[config.mk]
export PLATFORM = asap7
export DESIGN_NAME = smachine_exec
export DESIGN_NICKNAME = d
export VERILOG_FILES = /design/src/rtl/smachine_exec.sv
export SDC_FILE = /design/constraint.sdc
export NUM_CORES = 1
export LEC_CHECK = 0
export BUFFER_PORTS_ARGS = -buffer_cell BUFx2_ASAP7_75t_R
export CAP_MARGIN = 10
export CORE_MARGIN = 1
export CORE_UTILIZATION = 35
export CORNER = BC
export CTS_BUF_LIST = BUFx16f_ASAP7_75t_R
export CTS_CLUSTER_SIZE = 20
export DETAILED_ROUTE_END_ITERATION = 16
export GPL_TIMING_DRIVEN = 1
export PLACE_DENSITY_LB_ADDON = 0.2
export SLEW_MARGIN = 15
export SYNTH_ARGS = -nofsm -noshare
export SYNTH_HDL_FRONTEND = slang
export SYNTH_SLANG_ARGS = --single-unit
[constraint.sdc]
# times in ps, capacitances in fF
create_clock -name clk -period 415 [get_ports clk]
set_clock_uncertainty 15 [all_clocks]
set_input_delay 41.5 -clock clk [delete_from_list [all_inputs] [get_ports clk]]
set_output_delay 41.5 -clock clk [all_outputs]
set_load 1 [all_outputs]
[src/rtl/smachine_exec.sv]
// smachine_exec: small accumulator-style executor with two registers, flags and a memory port.
// Optional BR opcode under SMACH_BRANCH_EN.
//
// Ports:
//   clk, rst_n       - clock, async active-low reset
//   inst_valid/inst  - instruction in; inst_ready high only in IDLE
//   mem_*            - single outstanding request held until mem_ack
//   pc, flags{Z,N,C} - architectural state
//   reg_a, reg_b     - architectural state
module smachine_exec #(
  parameter int DATA_W = 16,
  parameter int ADDR_W = 8
) (
  input  logic              clk,
  input  logic              rst_n,
  input  logic              inst_valid,
  input  logic [15:0]       inst,
  output logic              inst_ready,
  output logic              mem_req,
  output logic              mem_we,
  output logic [ADDR_W-1:0] mem_addr,
  output logic [DATA_W-1:0] mem_wdata,
  input  logic [DATA_W-1:0] mem_rdata,
  input  logic              mem_ack,
  output logic [ADDR_W-1:0] pc,
  output logic [2:0]        flags,
  output logic [DATA_W-1:0] reg_a,
  output logic [DATA_W-1:0] reg_b
);

  typedef enum logic {
    IDLE = 1'b0,
    MEM  = 1'b1
  } state_t;

  state_t            state_q, state_d;
  logic [ADDR_W-1:0] pc_q, pc_d;
  logic [DATA_W-1:0] a_q, a_d;
  logic [DATA_W-1:0] b_q, b_d;
  logic [2:0]        flags_q, flags_d;
  logic              mem_req_q, mem_req_d;
  logic              mem_we_q, mem_we_d;
  logic [ADDR_W-1:0] mem_addr_q, mem_addr_d;
  logic [DATA_W-1:0] mem_wdata_q, mem_wdata_d;
  logic              ld_b_q, ld_b_d;

  logic [3:0]        op;
  logic              sel_b;
  logic [7:0]        imm8;
  logic [DATA_W-1:0] imm_z;
  logic [DATA_W-1:0] ld_val;
  logic [DATA_W-1:0] src;
  logic [ADDR_W-1:0] pc_inc;
  logic [ADDR_W-1:0] imm_pc;

  logic is_ld, is_st, is_inc, is_add, is_sub;
  logic is_or, is_and, is_xor, is_shr, is_mov;
  logic is_exch, is_cmp, is_set, is_clr;
  logic ld_imm, mem_op;

  assign op     = inst[15:12];
  assign sel_b  = inst[11];
  assign imm8   = inst[7:0];
  assign imm_z  = DATA_W'(imm8);
  assign ld_val = inst[9] ? (imm_z << (DATA_W - 8)) : imm_z;
  assign src    = sel_b ? b_q : a_q;
  assign pc_inc = pc_q + ADDR_W'(1);
  assign imm_pc = ADDR_W'(imm8);

  assign is_ld   = (op == 4'h0);
  assign is_st   = (op == 4'h1);
  assign is_inc  = (op == 4'h2);
  assign is_add  = (op == 4'h4);
  assign is_sub  = (op == 4'h5);
  assign is_or   = (op == 4'h6);
  assign is_and  = (op == 4'h7);
  assign is_xor  = (op == 4'h8);
  assign is_shr  = (op == 4'h9);
  assign is_mov  = (op == 4'hA);
  assign is_exch = (op == 4'hB);
  assign is_cmp  = (op == 4'hC);
  assign is_set  = (op == 4'hD);
  assign is_clr  = (op == 4'hE);
  assign ld_imm  = is_ld & inst[10];
  assign mem_op  = (is_ld & ~inst[10]) | is_st;

`ifdef SMACH_BRANCH_EN
  logic is_br;
  logic br_take;

  assign is_br = (op == 4'h3);

  always_comb begin
    br_take = 1'b0;
    case (inst[10:8])
      3'b000:  br_take = 1'b1;
      3'b001:  br_take = flags_q[2];
      3'b010:  br_take = ~flags_q[2];
      3'b011:  br_take = flags_q[1];
      3'b100:  br_take = flags_q[0];
      default: br_take = 1'b0;
    endcase
  end
`endif

  // Shared adder: bit DATA_W is carry for add, borrow for subtract.
  logic [DATA_W:0] sum;

  always_comb begin
    sum = '0;
    if (is_inc)
      sum = {1'b0, src} + {1'b0, imm_z};
    else if (is_add)
      sum = {1'b0, a_q} + {1'b0, b_q};
    else
      sum = {1'b0, a_q} - {1'b0, b_q};
  end

  logic [DATA_W-1:0] res;

  always_comb begin
    state_d     = state_q;
    pc_d        = pc_q;
    a_d         = a_q;
    b_d         = b_q;
    flags_d     = flags_q;
    mem_req_d   = mem_req_q;
    mem_we_d    = mem_we_q;
    mem_addr_d  = mem_addr_q;
    mem_wdata_d = mem_wdata_q;
    ld_b_d      = ld_b_q;
    res         = '0;

    unique case (state_q)
      IDLE: begin
        if (inst_valid) begin
          pc_d = pc_inc;
          unique case (1'b1)
            ld_imm: begin
              if (sel_b) b_d = ld_val;
              else       a_d = ld_val;
            end
            mem_op: begin
              state_d     = MEM;
              pc_d        = pc_q;
              mem_req_d   = 1'b1;
              mem_we_d    = is_st;
              mem_addr_d  = imm_pc;
              mem_wdata_d = is_st ? src : '0;
              ld_b_d      = sel_b;
            end
            is_inc: begin
              res = sum[DATA_W-1:0];
              if (sel_b) b_d = res;
              else       a_d = res;
              flags_d = {res == '0, res[DATA_W-1], sum[DATA_W]};
            end
            is_add, is_sub: begin
              res     = sum[DATA_W-1:0];
              a_d     = res;
              flags_d = {res == '0, res[DATA_W-1], sum[DATA_W]};
            end
            is_cmp: begin
              res     = sum[DATA_W-1:0];
              flags_d = {res == '0, res[DATA_W-1], sum[DATA_W]};
            end
            is_or, is_and, is_xor: begin
              if (is_or)       res = a_q | b_q;
              else if (is_and) res = a_q & b_q;
              else             res = a_q ^ b_q;
              a_d     = res;
              flags_d = {res == '0, res[DATA_W-1], 1'b0};
            end
            is_shr: begin
              res     = {1'b0, a_q[DATA_W-1:1]};
              a_d     = res;
              flags_d = {res == '0, res[DATA_W-1], a_q[0]};
            end
            is_mov: b_d = a_q;
            is_exch: begin
              a_d = b_q;
              b_d = a_q;
            end
            // Mask bits inst[10:8] line up with {Z,N,C}.
            is_set: flags_d = flags_q | inst[10:8];
            is_clr: flags_d = flags_q & ~inst[10:8];
`ifdef SMACH_BRANCH_EN
            is_br: if (br_take) pc_d = imm_pc;
`endif
            default: ;
          endcase
        end
      end
      MEM: begin
        if (mem_ack) begin
          state_d   = IDLE;
          pc_d      = pc_inc;
          mem_req_d = 1'b0;
          mem_we_d  = 1'b0;
          if (!mem_we_q) begin
            if (ld_b_q) b_d = mem_rdata;
            else        a_d = mem_rdata;
          end
        end
      end
      default: state_d = IDLE;
    endcase
  end

  always_ff @(posedge clk or negedge rst_n) begin
    if (!rst_n) begin
      state_q     <= IDLE;
      pc_q        <= '0;
      a_q         <= '0;
      b_q         <= '0;
      flags_q     <= '0;
      mem_req_q   <= 1'b0;
      mem_we_q    <= 1'b0;
      mem_addr_q  <= '0;
      mem_wdata_q <= '0;
      ld_b_q      <= 1'b0;
    end else begin
      state_q     <= state_d;
      pc_q        <= pc_d;
      a_q         <= a_d;
      b_q         <= b_d;
      flags_q     <= flags_d;
      mem_req_q   <= mem_req_d;
      mem_we_q    <= mem_we_d;
      mem_addr_q  <= mem_addr_d;
      mem_wdata_q <= mem_wdata_d;
      ld_b_q      <= ld_b_d;
    end
  end

  assign inst_ready = (state_q == IDLE);
  assign mem_req    = mem_req_q;
  assign mem_we     = mem_we_q;
  assign mem_addr   = mem_addr_q;
  assign mem_wdata  = mem_wdata_q;
  assign pc         = pc_q;
  assign flags      = flags_q;
  assign reg_a      = a_q;
  assign reg_b      = b_q;

endmodule

==> results of run 1 <==
-- metrics by stage --
| stage | utilization [%] | area, um2 | hold WS [ps] | instances | power (mW) |
|---|---|---|---|---|---|
| floorplan | - | 121 | 9.60 | 1048 | 2.42 |
| CTS | 40.4 | 134 | 1.56 | 1270 | 3.15 |
| global route | 40.4 | 134 | 3.64 | 1270 | 3.26 |
| detailed placement | 39.4 | 131 | 23.3 | 1254 | 2.82 |
| finish | 40.4 | 134 | 4.41 | 1270 | 3.15 |
| global placement | 39.4 | 131 | 23.5 | 1254 | 2.82 |
-- worst paths after layout --
path                               start         to  slack, ps
setup reg to reg                reg_b[0]   flags[2]         17
setup / recovery                reg_b[0]   flags[2]         17
max in group asynchronous          rst_n   flags[2]        302
hold reg to reg                  mem_req    mem_req         24
hold / removal             mem_rdata[10]  reg_a[10]          4
min in group asynchronous          rst_n      pc[7]         10
-- Yosys cell counts (8+ instances only) --
| master | count |
|---|---|
| AND2x2 | 55 |
| AOI211x1 | 9 |
| BUFx2 | 76 |
| AOI21x1 | 14 |
| AND3x1 | 23 |
| OA21x2 | 89 |
| INVx1 | 107 |
| OR4x1 | 9 |
| MAJx2 | 11 |
| XOR2x2 | 8 |
| NAND2x1 | 45 |
| XNOR2x2 | 52 |
| AO32x1 | 19 |
| BUFx3 | 8 |
| AO21x1 | 96 |
| AO221x1 | 48 |
| OAI22x1 | 11 |
| DFFASRHQNx1 | 71 |
| OA211x2 | 27 |
| NOR2x1 | 53 |
| OAI21x1 | 35 |
| AND4x1 | 21 |
| OR3x1 | 21 |
| OR2x2 | 16 |
-- worst reg2reg max path: cells and delay by family, from the launching register on --
kind,cells,stage delay [ps]
AO/OA/AOI/OAI,6,129
XOR/XNOR,1,30
adder cells (fa/ha/maj),1,21
buffers and inverters,1,20
flip-flops,1,48
AND/OR/NAND/NOR,5,119
-- metal layers --
metal	GRT usage [%]	share of wire [%]	wire length, um
M7	0	0	0
M6	0	0	0
M5	2.12	2.8	107
M4	2.05	9.5	365
M3	22.2	48	1860
M2	26.6	39	1500
-- cell usage in the layout (no fill, tap or decap), types with 9 or more instances in the layout --
cell / count
TIEHIx1: 71
OR4x1: 9
OR3x1: 21
NAND2x1: 45
AND2x2: 55
AND4x1: 21
BUFx2: 106
AND3x1: 23
BUFx3: 55
AOI211x1: 9
AO21x1: 95
AO221x1: 48
AO32x1: 19
OA21x2: 89
OAI22x1: 11
OA211x2: 27
XNOR2x2: 52
OAI21x1: 35
MAJx2: 11
AOI21x1: 14
BUFx16f: 9
OR2x2: 16
DFFASRHQNx1: 71
INVx1: 109
NOR2x1: 53
-- flip-flops by register name (all words and copies together) (netlist names) --
name / cells
mem_wdata: 16
pc: 8
mem_we: 1
flags: 3
reg_a: 16
mem_addr: 8
mem_req: 1
reg_b: 16
state_q: 1
ld_b_q: 1
-- cell families after synthesis --
family                     Yosys count  synth area share (%)
AOI/OAI and AO/OA                  371                  36.4
DFF                                 71                  22.8
adders and majority gates           14                  1.74
other                                1                0.0371
and+or+nand+nor                    263                  20.8
xor gates and xnor gates            61                  8.31
buffers and inverters              197                  9.92
-- power breakdown --
| part | internal [mW] | switching (mW) |
|---|---|---|
| registers | 0.373 | 0.109 |
| clock network | 0.201 | 0.121 |
| logic | 1.18 | 1.17 |
| total | 1.75 | 1.40 |
-- area by class of cell --
cell class / instances / share of cell area, %
Clock inverter: 6 / 0.283
Sequential cell: 71 / 20.1
Tie cell: 71 / 2.32
Multi-Input combinational cell: 709 / 59.2
Tap cell: 134 / 2.92
Clock buffer: 9 / 2.16
Timing Repair Buffer: 162 / 9.47
Inverter: 108 / 3.54
==> out/results.ini, run 1 <==
[pwr]
p_leak_nw=76.0
peakVddDrop_v=0.00490
power_density_nw_per_um2=23500

[grt]
grt_start_max_net_pins=51
grt-ovfl-total=0
gr-usage-all-layers_pct=10.9
first_global_vias=8789
grt_pass1_wl_mm=5.46

[min_path]
holdCritPathClass=in2reg
whs_path_depth=3

[cts]
cts-resized-gates=0
clock_path_buffers=2
cts_sinks=71
cts_setup_buffers=0
clkTransAtPathRegs_ps=9
cts_tree=built
cts_root_buf=BUFx16f
htree_levels=3
clk_latency_ps=39
numCtsBuffers=9
holdBufCountCts=1

[setup_path]
cp_top_family=compound AO/OA/AOI/OAI gates
cpMostUsedCell=AO21x1
end_kind=register
cp_num_cells=14
crit_buf_inv=1
path_class=reg2reg
slowest_stage=DFFASRHQNx1
rr_worst_depth=14
critPathMaxFanout=6
crit_required_ps=423
crit_chain=AND2x2 -> AO21x2 -> OR2x2 -> FAx1 -> BUFx3 -> AO21x1 -> AO221x1 -> AO21x1 -> AND4x1 -> XNOR2x2 -> NAND2x1 -> OA211x2 -> AND5x1 -> AO31x2
critical-path-max-stage-delay_ps=48
worstPathArrival_ps=406
cp-start-kind=register

[synthesis]
syn_inst=978
synth_seq_cells=71
synthFlopType=DFFASRHQNx1
syn_avg_cell_area_um2=0.121
async_flop_share_pct=100
yosysTopAreaCell=DFFASRHQNx1
synth_area_um2=118
yosys-top-cells-area=DFFASRHQNx1, OA21x2, AO21x1, XNOR2x2, AO221x1
yosysTopAreaCellShare_pct=22.8
synth.distinct_cells=44
yosysWarnings=1
seq_area_frac_synth_pct=22.8

[route]
num_vias=10500
drt-vias-per-instance=8.31
wl_mm=3.83
post-route-drc-count=0
drt_iter0_markers=307
firstDrtPassIters=4
routedWlPerCell_um=3.01
ant_nets=0

[die]
core-area_um2=331
ioPinCount=106
initial_core_util_pct=35.6
rows=67
die-width_um=20.4
fp.dieH_um=20.4
die-area_um2=414

[timing]
finalCritPeriodShare_pct=95.9
tns_ps=0
period_minus_slack_ps=398
slew_violations=0
fmax_mhz=2510
rsz0062_at_grt=false
setup_ws_ps=17.1
relSlewSlack_pct=31.8
setup_viol=0
hold_violations=0
worst-slew-pin-transition_ps=218

[layout]
syn_to_final_growth_pct=13.5
antenna_cells=0
multi_input_area_um2=79.3
fin_nets=1171
drive_above_1_share_pct=40.1
fillers=1789
seq_area_um2=26.9

[placed_design]
place_congestion=0.593
dpl_worst_slack_ps=18.1
port_buffers=105
hpwl_mm=2.95

[run_status]
status=finished clean

[run]
maxCapViolCount=0

Note: power is estimated with default switching activity, not from simulation.
==> run 2: changes to the inputs <==
- CORE_UTILIZATION: 35 -> 55
==> out/results.ini, run 2 (same netlist as run 1, synthesis figures left out) <==
[run_status]
status=finished clean

[layout]
drive_above_1_share_pct=39.8
antenna_cells=0
layout_commonest_cell=INVx1
syn_to_final_growth_pct=12.6
mostFrequentLayoutCells=INVx1, BUFx2, AO21x1
fin_nets=1164

[grt]
grt-ovfl-total=0
grt_pass1_wl_mm=5.04
first_global_vias=8997
grt_start_max_net_pins=46
gr-usage-all-layers_pct=14.4

[placed_design]
hpwl_mm=2.58
port_buffers=105
dpl_worst_slack_ps=15.1
place_congestion=0.655

[setup_path]
slowest_stage=DFFASRHQNx1
critical-path-max-stage-delay_ps=58
crit_chain=BUFx3 -> AND4x1 -> AND4x2 -> OA21x2 -> NOR3x1 -> OR3x2 -> OR3x1 -> OR3x1 -> OA211x2 -> XOR2x2 -> AO21x1 -> OA211x2
worstPathArrival_ps=417
crit_required_ps=423
critPathMaxFanout=10
cp_top_family=simple AND/OR/NAND/NOR gates
crit_buf_inv=1
cp-start-kind=register
end_kind=register
path_class=reg2reg

[cts]
clkTransAtPathRegs_ps=10
clock_path_buffers=2
cts_root_buf=BUFx16f
cts_tree=built
clk_latency_ps=40
cts_sinks=71
htree_levels=3
cts_setup_buffers=0
numCtsBuffers=9

[timing]
fmax_mhz=2450
rsz0062_at_grt=false
hold_violations=0
tns_ps=0
setup_viol=0
slew_violations=0
worst-slew-pin-transition_ps=172
finalCritPeriodShare_pct=98.5
period_minus_slack_ps=409
setup_ws_ps=6.16
relSlewSlack_pct=46.3

[route]
m3WireLength_mm=1.69
routedWlPerCell_um=2.74
wl_mm=3.39
post-route-drc-count=0
wl_m2_mm=1.10
drt_iter0_markers=350
ant_nets=0
firstDrtPassIters=4
top_layer_used=M6
wl_m4_um=506
num_vias=10400
drt-vias-per-instance=8.45

[run]
maxCapViolCount=0

[min_path]
holdCritPathClass=in2reg

[die]
fp.dieH_um=16.6
rows=53
ioPinCount=106
initial_core_util_pct=56.5
die-area_um2=277
die-width_um=16.6
core-area_um2=209

[pwr]
power_density_nw_per_um2=23600
p_leak_nw=75.6
peakVddDrop_v=0.00744

[run 2: cell count changes in the layout (fill, tap and decap cells not counted), sizes merged]
cell  delta
INV      +1
BUF      -7
[run 2: area by class of cell]
cell class,instances,area (um2)
multi-input cells,709,79.3
fillers,1206,75.8
clock buffers,9,2.89
tie cells,71,3.11
flip-flops and latches,71,26.9
well taps,106,3.09
inverters,108,4.74
repair buffers,155,12.2
clock inverters,7,0.583
[run 2: routing by layer]
| metal | vias to the layer above | global-route usage (%) |
|---|---|---|
| M1 | 3694 | - |
| M2 | 5634 | 33.6 |
| M3 | 1006 | 30.2 |
| M4 | 105 | 3.25 |
| M5 | 4 | 2.64 |
| M6 | 0 | 0 |
| M7 | - | 0 |
[run 2: worst reg2reg max path: stages, from the launching register on]
cell and delay, ps:
DFFASRHQNx1 58, BUFx3 23, AND4x1 48, AND4x2 45
OA21x2 24, NOR3x1 19, OR3x2 34, OR3x1 25
OR3x1 21, OA211x2 23, XOR2x2 25, AO21x1 14
OA211x2 19
[run 2: timing repair]
action                     4_1_cts  5_1_grt
gates resized for setup          0        0
hold endpoints to repair         1        0
hold buffers                     1        0
setup endpoints to repair        0        0
[run 2: worst paths after layout]
| path | from | slack [ps] | end | cells after the start |
|---|---|---|---|---|
| min in group asynchronous | rst_n | 9 | reg_b[2] | 1 |
| max reg2reg | reg_b[1] | 6 | flags[0] | 12 |
| max in group asynchronous | rst_n | 300 | mem_wdata[9] | 2 |
| min reg2reg | mem_req | 24 | mem_req | 1 |
| min | mem_rdata[12] | 6 | reg_a[12] | 3 |
| max | reg_b[1] | 6 | flags[0] | 12 |
[run 2: per-stage QoR]
stage               hold WS, ps  area [um2]  util (%)  power, mW  std cells
floorplan                  9.60         121         -       2.42       1048
global placement           23.2         129      62.0       2.76       1219
detailed placement         23.4         129      62.0       2.77       1219
CTS                        4.34         133      63.7       3.11       1236
global route               4.41         133      63.7       3.21       1236
finish                     6.24         133      63.7       3.13       1236
[run 2: report_power, final]
part	leakage, nW	internal (mW)	switching (mW)	total, mW
sequential	7.98	0.372	0.120	0.492
clock	3.36	0.206	0.132	0.338
combinational	64.2	1.17	1.13	2.30
total	75.6	1.75	1.38	3.13
